This design was run with modified .lib files in place of the original ASAP7 PDK's. Gate delays, capacitances and power were changed (see the excerpt below), so these are not the results of the original ASAP7. The PDK's .lef, .gds and wire RC files are unchanged.

<file path="src/rtl/fft_pkg.sv">
// Shared sample types, default frame length and skid-buffer state encoding
// for the sample expansion path.
package fft_pkg;

    typedef logic signed [15:0] sample_t;
    typedef logic signed [31:0] wide_t;

    localparam int unsigned FFT_N_DEFAULT = 16;

    typedef enum logic [1:0] {
        EMPTY,
        ONE,
        FULL
    } skid_state_t;

endpackage

</file>
<file path="src/rtl/sample_widen.sv">
// Combinational widening of a signed 16-bit sample to 32 bits, scaled by a
// left shift; SHIFT=16 undoes the 32->16 narrowing stage.
module sample_widen
    import fft_pkg::*;
#(
    parameter int unsigned SHIFT = 16
) (
    input  sample_t din,
    output wide_t   dout
);

    // Cast sign-extends before the shift; overflow bits simply fall off.
    assign dout = wide_t'(din) << SHIFT;

endmodule

</file>
<file path="src/rtl/sample_expander.sv">
// Widens 16-bit samples into 32-bit words through a 2-entry skid buffer.
// Define FRAME_LAST_EN to add the frame counter and the m_last output.
module sample_expander
    import fft_pkg::*;
#(
    parameter int unsigned FFT_N = FFT_N_DEFAULT,
    parameter int unsigned SHIFT = 16
) (
    input  logic        clk,
    input  logic        rst,
    input  logic [15:0] s_data,
    input  logic        s_valid,
    output logic        s_ready,
    output logic [31:0] m_data,
    output logic        m_valid,
    input  logic        m_ready
`ifdef FRAME_LAST_EN
    ,
    output logic        m_last
`endif
);

    skid_state_t state_q, state_d;
    wide_t       widened;
    wide_t       head_q, skid_q;
    logic        in_xfer, out_xfer;
    logic        head_new, skid_new, head_from_skid;

    sample_widen #(
        .SHIFT(SHIFT)
    ) u_widen (
        .din (sample_t'(s_data)),
        .dout(widened)
    );

    assign s_ready  = (state_q != FULL) && !rst;
    assign m_valid  = (state_q != EMPTY);
    assign m_data   = head_q;
    assign in_xfer  = s_valid && s_ready;
    assign out_xfer = m_valid && m_ready;

    always_ff @(posedge clk or posedge rst) begin
        if (rst) begin
            state_q <= EMPTY;
        end else begin
            state_q <= state_d;
        end
    end

    always_comb begin
        state_d        = state_q;
        head_new       = 1'b0;
        skid_new       = 1'b0;
        head_from_skid = 1'b0;
        unique case (state_q)
            EMPTY: begin
                if (in_xfer) begin
                    head_new = 1'b1;
                    state_d  = ONE;
                end
            end
            ONE: begin
                // Simultaneous pop and push replaces the head in place.
                if (in_xfer && out_xfer) begin
                    head_new = 1'b1;
                end else if (in_xfer) begin
                    skid_new = 1'b1;
                    state_d  = FULL;
                end else if (out_xfer) begin
                    state_d = EMPTY;
                end
            end
            FULL: begin
                if (out_xfer) begin
                    head_from_skid = 1'b1;
                    state_d        = ONE;
                end
            end
            default: state_d = EMPTY;
        endcase
    end

    always_ff @(posedge clk or posedge rst) begin
        if (rst) begin
            head_q <= '0;
            skid_q <= '0;
        end else begin
            if (head_new) begin
                head_q <= widened;
            end else if (head_from_skid) begin
                head_q <= skid_q;
            end
            if (skid_new) begin
                skid_q <= widened;
            end
        end
    end

`ifdef FRAME_LAST_EN
    localparam int unsigned CNT_W = $clog2(FFT_N);
    localparam logic [CNT_W-1:0] CNT_MAX = CNT_W'(FFT_N - 1);

    logic [CNT_W-1:0] cnt_q;
    logic             in_last;
    logic             head_last_q, skid_last_q;

    assign in_last = (cnt_q == CNT_MAX);
    assign m_last  = head_last_q;

    // FFT_N is a power of two, so the natural wrap is the frame wrap.
    always_ff @(posedge clk or posedge rst) begin
        if (rst) begin
            cnt_q       <= '0;
            head_last_q <= 1'b0;
            skid_last_q <= 1'b0;
        end else begin
            if (in_xfer) begin
                cnt_q <= cnt_q + CNT_W'(1);
            end
            if (head_new) begin
                head_last_q <= in_last;
            end else if (head_from_skid) begin
                head_last_q <= skid_last_q;
            end
            if (skid_new) begin
                skid_last_q <= in_last;
            end
        end
    end
`endif

endmodule

</file>
<file path="config.mk">
export PLATFORM = asap7
export DESIGN_NAME = sample_expander
export DESIGN_NICKNAME = d
export VERILOG_FILES = /design/src/rtl/fft_pkg.sv /design/src/rtl/sample_widen.sv /design/src/rtl/sample_expander.sv
export SDC_FILE = /design/constraint.sdc
export NUM_CORES = 1
export LEC_CHECK = 0
export BUFFER_PORTS_ARGS = -buffer_cell BUFx2_ASAP7_75t_R
export CAP_MARGIN = 10
export CORE_ASPECT_RATIO = 1.25
export CORE_MARGIN = 3
export CORE_UTILIZATION = 53
export CORNER = WC
export CTS_CLUSTER_DIAMETER = 8
export DETAILED_ROUTE_END_ITERATION = 6
export PLACE_DENSITY = 0.79
export SLEW_MARGIN = 0
export SYNTH_ARGS = -nofsm -noshare
export SYNTH_HDL_FRONTEND = slang
export SYNTH_HIERARCHICAL = 1
export SYNTH_MINIMUM_KEEP_SIZE = 0
export SYNTH_SLANG_ARGS = --single-unit
export WC_NLDM_LIB_FILES = /design/modified/asap7sc7p5t_AO_RVT_SS_nldm_211120.lib /design/modified/asap7sc7p5t_INVBUF_RVT_SS_nldm_220122.lib /design/modified/asap7sc7p5t_OA_RVT_SS_nldm_211120.lib /design/modified/asap7sc7p5t_SIMPLE_RVT_SS_nldm_211120.lib /design/modified/asap7sc7p5t_SEQ_RVT_SS_nldm_220123.lib
</file>
<file path="constraint.sdc">
# times in ps, capacitances in fF
create_clock -name clk -period 351 [get_ports clk]
set_input_delay 17.55 -clock clk [delete_from_list [all_inputs] [get_ports clk]]
set_output_delay 17.55 -clock clk [all_outputs]
set_load 1 [all_outputs]
</file>
<file path="asap7_excerpts/config.mk">
# Excerpt of asap7/config.mk
# A value set with ?= is a default, which the design's own settings replace.
export DONT_USE_CELLS          = *x1p*_ASAP7* *xp*_ASAP7*
export DONT_USE_CELLS          += SDF* ICG*
export IO_PLACER_H             ?= M4
export IO_PLACER_V             ?= M5
export PLACE_DENSITY ?= 0.60
export MIN_ROUTING_LAYER       ?= M2
export MIN_CLK_ROUTING_LAYER   ?= M4
export MAX_ROUTING_LAYER       ?= M7
</file>
<file path="asap7_excerpts/tech.lef">
# Excerpt of asap7/lef/asap7_tech_1x_201209.lef
LAYER M2
  TYPE ROUTING ;
  DIRECTION HORIZONTAL ;
  WIDTH 0.018 ;
  PITCH 0.045 0.036 ;
END M2
LAYER M3
  TYPE ROUTING ;
  DIRECTION VERTICAL ;
  PITCH 0.036 ;
  WIDTH 0.018 ;
END M3
LAYER M4
  TYPE ROUTING ;
  DIRECTION HORIZONTAL ;
  PITCH 0.048 ;
  WIDTH 0.024 ;
END M4
LAYER M5
  TYPE ROUTING ;
  DIRECTION VERTICAL ;
  PITCH 0.048 ;
  WIDTH 0.024 ;
END M5
LAYER M6
  TYPE ROUTING ;
  DIRECTION HORIZONTAL ;
  PITCH 0.064 ;
  WIDTH 0.032 ;
END M6
LAYER M7
  TYPE ROUTING ;
  DIRECTION VERTICAL ;
  PITCH 0.064 ;
  WIDTH 0.032 ;
  TYPE ROUTING ;
  DIRECTION VERTICAL ;
END M7
# Excerpt of asap7/lef/asap7sc7p5t_28_R_1x_220121a.lef
SITE asap7sc7p5t
  CLASS CORE ;
  SIZE 0.054 BY 0.270 ;
END asap7sc7p5t
</file>
<file path="asap7_excerpts/setRC.tcl">
# Excerpt of asap7/setRC.tcl
# kohm/um and fF/um, for estimates until the routed wires are extracted.
set_layer_rc -layer M2 -resistance 4.62311E-02 -capacitance 1.84542E-01
set_layer_rc -layer M3 -resistance 3.63251E-02 -capacitance 1.53955E-01
set_layer_rc -layer M4 -resistance 2.03083E-02 -capacitance 1.89434E-01
set_layer_rc -layer M5 -resistance 1.93005E-02 -capacitance 1.71593E-01
set_layer_rc -layer M6 -resistance 1.18619E-02 -capacitance 1.76146E-01
set_layer_rc -layer M7 -resistance 1.25311E-02 -capacitance 1.47030E-01
set_wire_rc -signal -resistance 3.23151E-02 -capacitance 1.73323E-01
set_wire_rc -clock -resistance 5.13971E-02 -capacitance 1.44549E-01
</file>
<file path="asap7_excerpts/modified/cells.lib">
/* modified .lib (not the original values) */
/* An excerpt, not the whole library; the values are the modified ones that the flow read. It holds,
   for a selection of cell families, the type with the most total area after synthesis (run 1). Some
   cells of the worst setup path after synthesis (run 1) are included. Delay tables are given for
   some arcs of that path, cut to the rows and columns near its slews and loads. Where several
   tables fit an arc's edges, the slowest sets its delay; tables that set no delay on this path are
   left out. Further tables are examples, with their first few index points only. Units and nominal
   conditions, the same in each file, are given once. Other cells, attributes and tables are
   omitted. */
/* /design/modified/asap7sc7p5t_AO_RVT_SS_nldm_211120.lib (modified) */
library (asap7sc7p5t_AO_RVT_SS_nldm_211120) {
  delay_model : table_lookup;
  capacitive_load_unit (1,ff);
  leakage_power_unit : "1pW";
  time_unit : "1ps";
  voltage_unit : "1V";
  input_threshold_pct_fall : 50;
  input_threshold_pct_rise : 50;
  nom_voltage : 0.63;
  output_threshold_pct_fall : 50;
  output_threshold_pct_rise : 50;
  slew_lower_threshold_pct_fall : 10;
  slew_lower_threshold_pct_rise : 10;
  slew_upper_threshold_pct_fall : 90;
  slew_upper_threshold_pct_rise : 90;
  lu_table_template (delay_template_7x7_x1) {
    variable_1 : input_net_transition;
    variable_2 : total_output_net_capacitance;
  }
  power_lut_template (power_template_7x7_x1) {
    variable_1 : input_transition_time;
    variable_2 : total_output_net_capacitance;
  }
  cell (AO21x1_ASAP7_75t_R) {
    area : 0.08748;
    pin (Y) {
      direction : output;
      function : "(A1 * A2) + (B)";
      timing () {
        related_pin : "B";
        timing_sense : positive_unate;
        timing_type : combinational;
        when : "(!A1 * A2)";
        cell_fall (delay_template_7x7_x1) {
          index_1 ("20, 40");
          index_2 ("0.72, 1.44");
          values ( \
            "25.1285, 28.4643", \
            "28.5173, 31.8549" \
          );
        }
      }
    }
    pin (A1) {
      direction : input;
      capacitance : 0.694583;
    }
    pin (A2) {
      direction : input;
      capacitance : 0.71314;
    }
    pin (B) {
      direction : input;
      capacitance : 0.71434;
    }
  }
  cell (AOI211x1_ASAP7_75t_R) {
    area : 0.17496;
    leakage_power () {
      value : 1399.99;
    }
    pin (Y) {
      direction : output;
      function : "(!A1 * !B * !C) + (!A2 * !B * !C)";
      timing () {
        related_pin : "C";
        timing_sense : negative_unate;
        timing_type : combinational;
        when : "(!A1 * A2 * !B)";
        cell_fall (delay_template_7x7_x1) {
          index_1 ("20, 40");
          index_2 ("0.72, 1.44");
          values ( \
            "11.4366, 14.115", \
            "15.3455, 19.0026" \
          );
        }
      }
      internal_power () {
        related_pin : "C";
        when : "(!A1 * !A2 * !B)";
        rise_power (power_template_7x7_x1) {
          index_1 ("5, 10");
          index_2 ("0.72, 1.44");
          values ( \
            "0.204447, 0.206637", \
            "0.20019, 0.202633" \
          );
        }
      }
    }
    pin (A1) {
      direction : input;
      capacitance : 1.02699;
    }
    pin (A2) {
      direction : input;
      capacitance : 1.13786;
    }
    pin (B) {
      direction : input;
      capacitance : 1.10716;
    }
    pin (C) {
      direction : input;
      capacitance : 1.22095;
    }
  }
}
/* /design/modified/asap7sc7p5t_INVBUF_RVT_SS_nldm_220122.lib (modified) */
library (asap7sc7p5t_INVBUF_RVT_SS_nldm_211120) {
  lu_table_template (delay_template_7x7_x1) {
    variable_1 : input_net_transition;
    variable_2 : total_output_net_capacitance;
  }
  cell (BUFx2_ASAP7_75t_R) {
    area : 0.0729;
    leakage_power () {
      value : 1640.73;
    }
    pin (Y) {
      direction : output;
      function : "A";
    }
    pin (A) {
      direction : input;
      capacitance : 0.6078;
    }
  }
  cell (BUFx6f_ASAP7_75t_R) {
    area : 0.1458;
    pin (Y) {
      direction : output;
      function : "A";
      timing () {
        related_pin : "A";
        timing_sense : positive_unate;
        timing_type : combinational;
        cell_rise (delay_template_7x7_x1) {
          index_1 ("20, 40");
          index_2 ("11.52, 23.04");
          values ( \
            "24.0967, 32.4807", \
            "28.493, 36.8711" \
          );
        }
      }
    }
    pin (A) {
      direction : input;
      capacitance : 1.34309;
    }
  }
  cell (INVx1_ASAP7_75t_R) {
    area : 0.04374;
    leakage_power () {
      value : 855.661;
    }
    pin (Y) {
      direction : output;
      function : "!A";
      timing () {
        related_pin : "A";
        timing_sense : negative_unate;
        timing_type : combinational;
        cell_rise (delay_template_7x7_x1) {
          index_1 ("5, 10");
          index_2 ("11.52, 23.04, 46.08");
          values ( \
            "41.9319, 80.9368, 158.903", \
            "42.8707, 81.8696, 159.847" \
          );
        }
      }
    }
    pin (A) {
      direction : input;
      capacitance : 0.561403;
    }
  }
}
/* /design/modified/asap7sc7p5t_OA_RVT_SS_nldm_211120.lib (modified) */
library (asap7sc7p5t_OA_RVT_SS_nldm_211120) {
  lu_table_template (delay_template_7x7_x1) {
    variable_1 : input_net_transition;
    variable_2 : total_output_net_capacitance;
  }
  cell (OA21x2_ASAP7_75t_R) {
    area : 0.10206;
    leakage_power () {
      value : 2296.03;
    }
    pin (Y) {
      direction : output;
      function : "(A1 * B) + (A2 * B)";
      timing () {
        related_pin : "A1";
        timing_sense : positive_unate;
        timing_type : combinational;
        cell_rise (delay_template_7x7_x1) {
          index_1 ("5, 10, 20");
          index_2 ("1.44, 2.88, 5.76");
          values ( \
            "27.1776, 32.3995, 41.5139", \
            "28.5556, 33.7847, 42.9021", \
            "31.6626, 36.8669, 45.9912" \
          );
        }
      }
    }
    pin (A1) {
      direction : input;
      capacitance : 0.620736;
    }
    pin (A2) {
      direction : input;
      capacitance : 0.656938;
    }
    pin (B) {
      direction : input;
      capacitance : 0.643246;
    }
  }
}
/* /design/modified/asap7sc7p5t_SIMPLE_RVT_SS_nldm_211120.lib (modified) */
library (asap7sc7p5t_SIMPLE_RVT_SS_nldm_211120) {
  lu_table_template (delay_template_7x7_x1) {
    variable_1 : input_net_transition;
    variable_2 : total_output_net_capacitance;
  }
  power_lut_template (power_template_7x7_x1) {
    variable_1 : input_transition_time;
    variable_2 : total_output_net_capacitance;
  }
  cell (AND4x1_ASAP7_75t_R) {
    area : 0.10206;
    leakage_power () {
      value : 1328.06;
    }
    pin (Y) {
      direction : output;
      function : "(A * B * C * D)";
      timing () {
        related_pin : "B";
        timing_sense : positive_unate;
        timing_type : combinational;
        cell_rise (delay_template_7x7_x1) {
          index_1 ("160, 320");
          index_2 ("0.72, 1.44");
          values ( \
            "55.4546, 60.8397", \
            "70.5096, 76.3007" \
          );
        }
      }
      internal_power () {
        related_pin : "D";
        rise_power (power_template_7x7_x1) {
          index_1 ("5, 10");
          index_2 ("0.72, 1.44, 2.88");
          values ( \
            "0.106508, 0.109455, 0.113292", \
            "0.104105, 0.106775, 0.110676" \
          );
        }
      }
    }
    pin (A) {
      direction : input;
      capacitance : 0.63049;
    }
    pin (B) {
      direction : input;
      capacitance : 0.582473;
    }
    pin (C) {
      direction : input;
      capacitance : 0.578332;
    }
    pin (D) {
      direction : input;
      capacitance : 0.600188;
    }
  }
  cell (NAND2x1_ASAP7_75t_R) {
    area : 0.08748;
    leakage_power () {
      value : 938.308;
    }
    pin (Y) {
      direction : output;
      function : "(!A) + (!B)";
      timing () {
        related_pin : "A";
        timing_sense : negative_unate;
        timing_type : combinational;
        cell_rise (delay_template_7x7_x1) {
          index_1 ("5, 10");
          index_2 ("0.72, 1.44");
          values ( \
            "10.5673, 13.9181", \
            "11.7281, 15.1076" \
          );
        }
      }
    }
    pin (A) {
      direction : input;
      capacitance : 1.10063;
    }
    pin (B) {
      direction : input;
      capacitance : 1.10009;
    }
  }
  cell (OR3x1_ASAP7_75t_R) {
    area : 0.08748;
    leakage_power () {
      value : 1261.83;
    }
    pin (Y) {
      direction : output;
      function : "(A) + (B) + (C)";
      timing () {
        related_pin : "A";
        timing_sense : positive_unate;
        timing_type : combinational;
        cell_rise (delay_template_7x7_x1) {
          index_1 ("5, 10");
          index_2 ("0.72, 1.44, 2.88");
          values ( \
            "11.1655, 13.9941, 19.4143", \
            "12.1777, 15.0202, 20.4659" \
          );
        }
      }
    }
    pin (A) {
      direction : input;
      capacitance : 0.669998;
    }
    pin (B) {
      direction : input;
      capacitance : 0.623302;
    }
    pin (C) {
      direction : input;
      capacitance : 0.623937;
    }
  }
  cell (TIEHIx1_ASAP7_75t_R) {
    area : 0.04374;
    leakage_power () {
      value : 0.677112;
    }
    pin (H) {
      direction : output;
      function : "1";
    }
  }
}
/* /design/modified/asap7sc7p5t_SEQ_RVT_SS_nldm_220123.lib (modified) */
library (asap7sc7p5t_SEQ_RVT_SS_nldm_220123) {
  lu_table_template (delay_template_7x7) {
    variable_1 : input_net_transition;
    variable_2 : total_output_net_capacitance;
  }
  power_lut_template (passive_power_template_7x1) {
    variable_1 : input_transition_time;
  }
  cell (DFFASRHQNx1_ASAP7_75t_R) {
    area : 0.37908;
    leakage_power () {
      value : 3243.56;
    }
    pin (QN) {
      direction : output;
      function : "IQN";
      timing () {
        related_pin : "CLK";
        timing_sense : non_unate;
        timing_type : rising_edge;
        cell_rise (delay_template_7x7) {
          index_1 ("5, 10, 20");
          index_2 ("0.72, 1.44");
          values ( \
            "36.9514, 40.9355", \
            "37.854, 41.8453", \
            "39.676, 43.6711" \
          );
        }
      }
    }
    pin (CLK) {
      direction : input;
      capacitance : 0.420963;
      internal_power () {
        when : "(!D * !RESETN * !SETN * !QN)";
        rise_power (passive_power_template_7x1) {
          index_1 ("5, 10");
          values ( \
            "0.271703, 0.269691" \
          );
        }
      }
    }
    pin (D) {
      direction : input;
      capacitance : 0.511977;
    }
    pin (RESETN) {
      direction : input;
      capacitance : 0.682904;
    }
    pin (SETN) {
      direction : input;
      capacitance : 0.995618;
    }
    ff (IQN,IQNN) {
      clear : "!SETN";
      clocked_on : "CLK";
      next_state : "!D";
      preset : "!RESETN";
    }
  }
}
</file>
(results with the modified .lib)
# Use of the excerpt's cells after synthesis (run 1)
[synth_cell_usage]
columns = ["cell", "count", "area_um2"]
rows = [
  ["DFFASRHQNx1", 66, 25.019],
  ["AOI211x1", 32, 5.599],
  ["AND4x1", 33, 3.368],
  ["OA21x2", 33, 3.368],
  ["BUFx2", 45, 3.280],
  ["AO21x1", 35, 3.062],
  ["NAND2x1", 34, 2.974],
  ["INVx1", 37, 1.618],
  ["BUFx6f", 4, 0.583],
  ["OR3x1", 3, 0.262],
  ["TIEHIx1", 1, 0.044],
  ["other types (7)", 17, 2.012],
  ["total", 340, 51.190],
]

# Cell delays on the worst setup path before layout (run 1)
# Ideal clock, no wire load.
[synth_launch]
path_type = "input-to-reg"
input_arrival_ps = 17.6
[synth_arcs]
columns = ["cell", "arc", "edges", "input_transition_ps", "fanout", "output_load_fF", "arc_delay_ps", "t_out_ps"]
rows = [
  ["INVx1", "A to Y", "fall to rise", 0.0, 70, 47.57, 163.0, 180.6],
  ["AND4x1", "B to Y", "rise to rise", 357.4, 1, 1.34, 79.1, 259.7],
  ["BUFx6f", "A to Y", "rise to rise", 31.2, 10, 12.30, 27.1, 286.8],
  ["BUFx6f", "A to Y", "rise to rise", 23.3, 10, 12.21, 25.3, 312.2],
  ["AOI211x1", "C to Y", "rise to fall", 23.1, 1, 0.71, 12.0, 324.2],
  ["AO21x1", "B to Y", "fall to fall", 28.2, 1, 0.51, 25.5, 349.7],
]
[synth_capture]
arrival_ps = 349.7
required_ps = 345.7
path_slack_ps = -4.0

(results with the modified .lib)
==> flow_summary.toml, run 1 <==
[clock_tree]
cts-root-buf = "BUFx2"
clockBufferDepth = 2
clock_latency_ps = 63
cts_tree = "built"
cts-buffers-inserted = 9
h-tree-depth = 3
cts.sinks = 66
cts_setup_buffers = 0
path_clk_slew_ps = 32

[synthesis]
syn_area_um2 = 51.2
synthTopCellsByArea = "DFFASRHQNx1 49%, AOI211x1 11%, AND4x1 6.6%"
avgSynthCellArea_um2 = 0.151
ys_types = 18
ys_seq_elements = 66
synth_top_area_share_pct = 48.9
synthCells = 340
yosysSeqAreaShare_pct = 48.9
yosys_warnings = 33
yosysTopAreaCell = "DFFASRHQNx1"

[setup_path]
crit_type = "register to register"
path_max_fanout = 34
crit_start = "state_q[1]"
slowest_delay_ps = 77
slowest_stage = "BUFx2"
critPathRequiredTime_ps = 409
critical_path_buf_inv_count = 2
worstPathArrival_ps = 328
r2r-start = "state_q[1]"
worstSetupStartpointType = "register"
cp_top_family = "buffers and inverters"
worstSetupEndpointType = "register"
path_cells = "INVx1, BUFx2, AND4x1, AOI211x1, AO21x1"

[grt]
grt_pass1_vias = 3266
grt_pass1_wl_um = 1690
track_usage_pct = 5.17
grt_max_degree = 54
overflow = 0

[sta]
hold_viol = 0
fmax_mhz = 3700
worst_slack_ps = 80.8
fin_crit_sh_pct = 77.0
worst_pin_slew_ps = 243
setup_viol = 0
clock_skew_ps = 5.30
rsz0062_at_grt = "false"
fin_tns_setup_ps = 0
max_slew_margin_pct = 24.1
maxSlewViolCount = 0
period_needed_ps = 270

[layout]
drive_gt1_share_pct = 30.9
fin_util_pct = 65.4
nNetsFinal = 487
final_area_um2 = 60.2
diodes = 0
final_cell_mix = "103 x BUFx2, 66 x DFFASRHQNx1, 66 x TIEHIx1, 38 x INVx1, 35 x AO21x1"
mostFrequentLayoutCell = "BUFx2"
areaGrowthSynthToFinish_pct = 17.6

[detailed_routing]
wire_per_inst_um = 1.91
drcViolationCount = 0
wirelength_um = 1050
drt_pre_antenna_iters = 4
dr_total_vias = 3471
drt_iter0_markers = 80
via_per_inst = 6.31
ant_nets = 0

[hold_path]
min-delay-path-class = "input pin to register"
min-delay-start = "s_data[9]"

[pwr]
vdd_drop_max_uv = 3740
switching_power_uw = 186
power.density_nw_per_um2 = 11100
p_leak_nw = 446
p_int_uw = 483
p_sw_share_pct = 27.8
p_comb_share_pct = 30.5
pwr-share-seq_pct = 52.0
clkPwrFrac_pct = 17.5
total_power_uw = 669

[run]
drv_cap = 0

[die]
start_util_pct = 55.6
die-area_um2 = 251
die_h_um = 17.0
ios = 54
rows = 39
die_w_um = 14.8
coreArea_um2 = 92.1

[place]
gp_congestion = 0.526
portBuffers = 53
dp_slack_ps = 88.4
dpl_cell_area_um2 = 56.2
hpwl_um = 682

[outcome]
outcome = "finished clean"
[cell usage after synthesis]
library cell / instances
DFFASRHQNx1: 66
BUFx2: 45
INVx1: 37
AO21x1: 35
NAND2x1: 34
AND4x1: 33
OA21x2: 33
AOI211x1: 32
BUFx3: 9
BUFx6f: 4
BUFx12f: 3
OR3x1: 3
AND3x1: 1
AOI21x1: 1
OR2x2: 1
OR4x1: 1
TIEHIx1: 1
TIELOx1: 1
[stage by stage]
step,cells,hold WS [ps]
6_report,550,5.47
5_1_grt,550,0.349
4_1_cts,550,3.66
3_5_place_dp,500,43.1
3_3_place_gp,500,43.2
2_1_floorplan,420,46.3
[cells by family after synthesis]
logic type      after synthesis  synth area share (%)
simple gates                 73                  13.4
flops                        66                  48.9
buf+inv                      98                  13.8
compound gates              101                  23.7
other cells                   2                 0.171
[worst paths after layout]
check	slack, ps	endpoint	depth (start not counted)
worst min register to register	61	skid_q[11]	2
worst max register to register	81	m_data[25]	5
max in group asynchronous	183	skid_q[7]	5
worst min-delay path	5	skid_q[25]	3
min in group asynchronous	10	state_q[1]	4
worst max-delay path	81	m_data[25]	5
[final cells by class]
cell class,instances,area [um2]
clock buffers,14,1.47
clock inverters,2,0.0875
fillers,474,31.9
inverters,37,1.63
multi-input cells,174,19.0
flip-flops and latches,66,25.0
well taps,78,2.27
tie cells,82,3.59
repair buffers,97,7.12
[power groups by stage]
| stage | clock network [mW] | logic [mW] | registers [mW] |
|---|---|---|---|
| finish | 0.117 | 0.204 | 0.348 |
| global route | 0.124 | 0.217 | 0.351 |
| floorplan | 0 | 0.168 | 0.346 |
| detailed placement | 0 | 0.200 | 0.353 |
| global placement | 0 | 0.197 | 0.351 |
| CTS | 0.118 | 0.206 | 0.348 |
[per-layer routing]
metal  vias up  global-route usage [%]  routed length [um]
M1        1300                       -                   -
M2        1879                    11.1                 346
M3         241                    9.79                 514
M4          51                    2.25                 133
M5           0                    2.23                  58
M6           0                       0                   0
M7           -                       0                   0
[sequential cells by signal, indices dropped and copies added, names as in the netlist]
register  flops
m_data       32
skid_q       32
state_q       2
[worst register-to-register path: cells and delay by family (launching register included)]
kind	cells	stage delay, ps
flip-flops	1	66
AND/OR/NAND/NOR	1	65
AO/OA/AOI/OAI	2	43
buffers and inverters	2	92
[what timing repair did]
action	CTS	global route
hold buffers	34	0
setup endpoints to repair	0	0
hold endpoints to repair	46	0
gates resized for setup	0	0
Power figures use the tool's default switching activity.
==> run 2, diff against run 1 <==
- clock period: 351 -> 230 ps (I/O delays scaled with it)
(results with the modified .lib)
==> run 2 against run 1 <==
The flow now finishes with violations (negative setup slack). Register-to-register slack got worse by 82 ps. Combinational power up 56%. Setup slack worse by 82 ps. Fmax is 17% higher. Total power up 54%. Sequential cell count unchanged. Count of clock-buffer cells in the layout is the same.
==> flow_summary.toml, run 2 (synthesis results as in run 1) <==
[grt]
track_usage_pct = 5.13
grt_pass1_vias = 3266
grt_pass1_wl_um = 1680
overflow = 0
grt_max_degree = 57

[die]
die-area_um2 = 251
rows = 39
die_h_um = 17.0
die_w_um = 14.8
start_util_pct = 55.6
ios = 54
coreArea_um2 = 92.1

[detailed_routing]
via_per_inst = 6.34
drt_iter0_markers = 94
drcViolationCount = 0
wire_per_inst_um = 1.85
wirelength_um = 1040
ant_nets = 0
dr_total_vias = 3552
drt_pre_antenna_iters = 4

[place]
hpwl_um = 681
gp_congestion = 0.525
portBuffers = 53
post-place-cells = 502

[sta]
max_slew_margin_pct = 64.7
clock_skew_ps = 6.05
rsz0062_at_grt = "true"
setup_viol = 4
fin_crit_sh_pct = 101
fmax_mhz = 4320
period_needed_ps = 231
maxSlewViolCount = 0
worst_pin_slew_ps = 113
worst_slack_ps = -1.28
hold_viol = 0

[setup_path]
crit_type = "register to register"
slowest_delay_ps = 51
critPathRequiredTime_ps = 275
crit_start = "state_q[0]"
cp_top_family = "simple AND/OR/NAND/NOR gates"
worstPathArrival_ps = 277
reg2regPathDepth = 5
endpoint = "skid_q[23]"
critical_path_buf_inv_count = 1
r2r_end = "skid_q[23]"
worstSetupEndpointType = "register"
path_cells = "OR2x2, OR4x1, BUFx10, NAND2x1, OA21x2"
path_depth = 5
worstSetupStartpointType = "register"
slowest_stage = "DFFASRHQNx1"
r2r-start = "state_q[0]"
path_max_fanout = 34
reg2reg_setup_slack_ps = -1

[outcome]
violations = "negative setup slack"
outcome = "complete, but fails checks"

[layout]
nNetsFinal = 497
final_cells = 560
n_fill_cell = 483
diodes = 0
areaGrowthSynthToFinish_pct = 20.4
mostFrequentLayoutCell = "BUFx2"
drive_gt1_share_pct = 32.8
final_cell_mix = "106 x BUFx2, 66 x DFFASRHQNx1, 66 x TIEHIx1, 38 x INVx1, 35 x AO21x1"

[hold_path]
min-delay-path-class = "input pin to register"
min-delay-start = "m_ready"

[clock_tree]
cts_tree = "built"
clock_latency_ps = 62
h-tree-depth = 3
cts.sinks = 66
clockBufferDepth = 2
path_clk_slew_ps = 33
cts-buffers-inserted = 9
cts-root-buf = "BUFx2"

[run]
drv_cap = 0

[pwr]
total_power_mw = 1.03
power.density_nw_per_um2 = 16700
p_leak_nw = 476
vdd_drop_max_uv = 5300
==> run 2: cell types whose count changed in the layout (fill, tap and decap cells not counted), moves of 2 or more <==
cell	previous run	this run
BUFx2	103	106
BUFx6f	2	5
BUFx5	0	3
BUFx10	0	2
BUFx3	3	1
==> run 2: timing repair <==
action | in CTS | in global routing
hold buffers | 36 | 6
resized for setup | 1 | 5
setup buffers | 0 | 0
cloned | 0 | 0
endpoints found under the setup margin | 1 | 24
hold endpoints to repair | 44 | 6
==> run 2: metal layers <==
layer / global-route usage, % / wire length [um] / up-vias
M7: 0 / 0 / -
M6: 0 / 0 / 0
M5: 2.38 / 58 / 0
M4: 2.14 / 118 / 44
M3: 9.89 / 497 / 245
M2: 10.7 / 364 / 1943
M1: - / - / 1320
==> run 2: worst register-to-register path: stages (launching register included) <==
cell and delay (ps):
DFFASRHQNx1 51, OR2x2 25, OR4x1 44, BUFx10 34
NAND2x1 31, OA21x2 29
==> run 2: power breakdown <==
part           leakage [nW]  internal [mW]  switching [mW]
Clock                  21.8         0.0887          0.0906
Combinational           318          0.189           0.129
Sequential              136          0.465          0.0654
==> run 2: metrics by stage <==
stage	setup slack, ps	hold slack [ps]	setup TNS, ps	utilization (%)	cell area (um2)
floorplan	3.91	39.4	0	-	54.7
global placement	9.31	31.1	0	61.7	56.9
detailed placement	8.50	31.0	0	61.7	56.9
CTS	6.06	0.383	0	66.3	61.1
global route	-1.56	2.28	-3.10	66.9	61.6
finish	-1.28	3.88	-2.74	66.9	61.6
==> run 2: layout make-up <==
type | instances | area [um2] | area share, %
clock buffers | 14 | 1.47 | 2.39
clock inverters | 2 | 0.0875 | 0.142
inverters | 37 | 1.65 | 2.67
multi-input cells | 174 | 19.1 | 31.0
flip-flops and latches | 66 | 25.0 | 40.6
well taps | 78 | 2.27 | 3.69
tie cells | 82 | 3.59 | 5.82
repair buffers | 107 | 8.46 | 13.7
==> run 2: worst min-delay path by stage <==
stage          depth (start not counted)  slack [ps]    endpoint
6_report                               4           4  state_q[1]
4_1_cts                                3         0.4  skid_q[24]
5_1_grt                                4           2  state_q[1]
2_1_floorplan                          1          39   m_data[0]
3_5_place_dp                           2          31  state_q[0]
3_3_place_gp                           2          31  state_q[0]
==> run 3, diff against run 2 <==
- CORE_ASPECT_RATIO: 1.25 -> 0.9
(results with the modified .lib)
==> run 3 against run 2 <==
The run still ends with negative setup slack unresolved. Setup slack improved by 0.13 ps. Largest cell class unchanged. Die area is 0.23% lower. Combinational power about the same. Clock skew grew 0.22 ps.
==> flow_summary.toml, run 3 (synthesis results as in run 1) <==
[outcome]
outcome = "complete, but fails checks"
violations = "negative setup slack"

[detailed_routing]
drt_iter0_markers = 71
via_per_inst = 6.38
wire_per_inst_um = 1.89
ant_nets = 0
drcViolationCount = 0
drt_pre_antenna_iters = 3
wirelength_um = 1040
m4WireLength_um = 132
wl_m3_um = 484
dr_total_vias = 3494
wl_m2_um = 374

[die]
start_util_pct = 55.7
rows = 33
die_w_um = 16.4
ios = 54
die-area_um2 = 251
die_h_um = 15.3
coreArea_um2 = 91.9

[layout]
n_fill_cell = 481
diodes = 0
final_cell_mix = "110 x BUFx2, 66 x DFFASRHQNx1, 66 x TIEHIx1, 36 x INVx1, 35 x AO21x1"
nNetsFinal = 499
areaGrowthSynthToFinish_pct = 20.0
multi_input_area_um2 = 19.1
mostFrequentLayoutCell = "BUFx2"
register_area_um2 = 25.0
drive_gt1_share_pct = 33.2
final_area_um2 = 61.4

[grt]
overflow = 0
grt_pass1_wl_um = 1670
track_usage_pct = 5.07
gr-usage-m4_pct = 2.49
grt.m3_usage_pct = 9.39
grt_max_degree = 70
busiest_layer = "M2"
grt_pass1_vias = 3246
grt_use_m2_pct = 11.4

[pwr]
clkPwrFrac_pct = 15.6
vdd_drop_max_uv = 6070
p_comb_share_pct = 31.7
p_sw_share_pct = 28.2
p_int_uw = 723
switching_power_uw = 284
p_leak_nw = 481
power.density_nw_per_um2 = 16400
pwr-share-seq_pct = 52.7

[sta]
hold_viol = 0
period_needed_ps = 231
maxSlewViolCount = 0
fin_crit_sh_pct = 100
max_slew_margin_pct = 56.5
rsz0062_at_grt = "true"
clock_skew_ps = 6.27
fin_tns_setup_ps = -2.19
fmax_mhz = 4330
setup_viol = 5
worst_slack_ps = -1.15
worst_pin_slew_ps = 139

[place]
gp_congestion = 0.527
dpl_cell_area_um2 = 56.5
portBuffers = 53
hpwl_um = 681

[hold_path]
min-delay-path-class = "input pin to async pin"

[setup_path]
slowest_delay_ps = 52
slowest_stage = "DFFASRHQNx1"
path_max_fanout = 39
path_cells = "OR2x2, OR4x1, BUFx10, NAND2x1, OA21x2"
worstSetupStartpointType = "register"
critPathRequiredTime_ps = 274
crit_type = "register to register"
worstSetupEndpointType = "register"
worstPathArrival_ps = 276

[clock_tree]
cts_setup_buffers = 0
h-tree-depth = 3
cts-root-buf = "BUFx2"
clock_latency_ps = 62
cts.sinks = 66
cts-buffers-inserted = 9
clockBufferDepth = 2
path_clk_slew_ps = 33
cts_tree = "built"

[run]
drv_cap = 0
==> run 3: timing repair <==
action / 4_1_cts / 5_1_grt
hold endpoints to repair: 80 / 11
hold buffers: 35 / 11
gates resized for setup: 1 / 12
setup endpoints to repair: 5 / 50
pin swaps: 0 / 0
==> run 3: power by group through the flow <==
stage	combinational (mW)	sequential (mW)	clock, mW
final	0.320	0.532	0.157
after global routing	0.341	0.536	0.167
after CTS	0.320	0.531	0.159
after detailed placement	0.308	0.538	0
after global placement	0.305	0.536	0
after floorplan	0.256	0.528	0
==> run 3: routing by layer <==
| layer | up-vias | part of all wire [%] |
|---|---|---|
| M5 | 0 | 4.4 |
| M2 | 1911 | 36 |
| M4 | 35 | 13 |
| M7 | - | 0 |
| M1 | 1322 | - |
| M3 | 226 | 47 |
| M6 | 0 | 0 |
==> run 3: critical path: cells and delay by family (launching register included) <==
family / cells / cell delay, ps
and+or+nand+nor: 3 / 84
DFF: 1 / 52
buffers and inverters: 1 / 35
AOI/OAI and AO/OA: 1 / 29
==> run 3: area by class of cell <==
type	count	area share [%]
clock buffer	12	1.83
inverter	37	2.71
sequential	66	40.7
multi-input combinational	174	31.1
clock inverter	2	0.214
timing repair buffer	109	14.5
tie	82	5.84
tap	66	3.13
==> run 3: stage by stage <==
step / std cells / hold slack [ps] / utilization, % / worst slack (ps) / power, mW
global placement: 488 / 40.9 / 61.5 / 7.95 / 0.841
floorplan: 420 / 39.4 / - / 3.91 / 0.784
global route: 548 / 2.78 / 66.8 / -2.76 / 1.04
detailed placement: 488 / 41.1 / 61.5 / 5.97 / 0.846
finish: 548 / 3.68 / 66.8 / -1.15 / 1.01
CTS: 537 / 0.255 / 65.7 / 2.34 / 1.01
==> run 3: path summary, 6_finish.rpt <==
path	startpoint	endpoint	slack, ps	cells after the start
max	state_q[0]	skid_q[25]	-1	5
min	rst	state_q[0]	4	4
max reg2reg	state_q[0]	skid_q[25]	-1	5
min reg2reg	skid_q[22]	skid_q[22]	61	2
max in group asynchronous	rst	m_data[28]	172	4
min in group clk	m_ready	state_q[0]	7	5
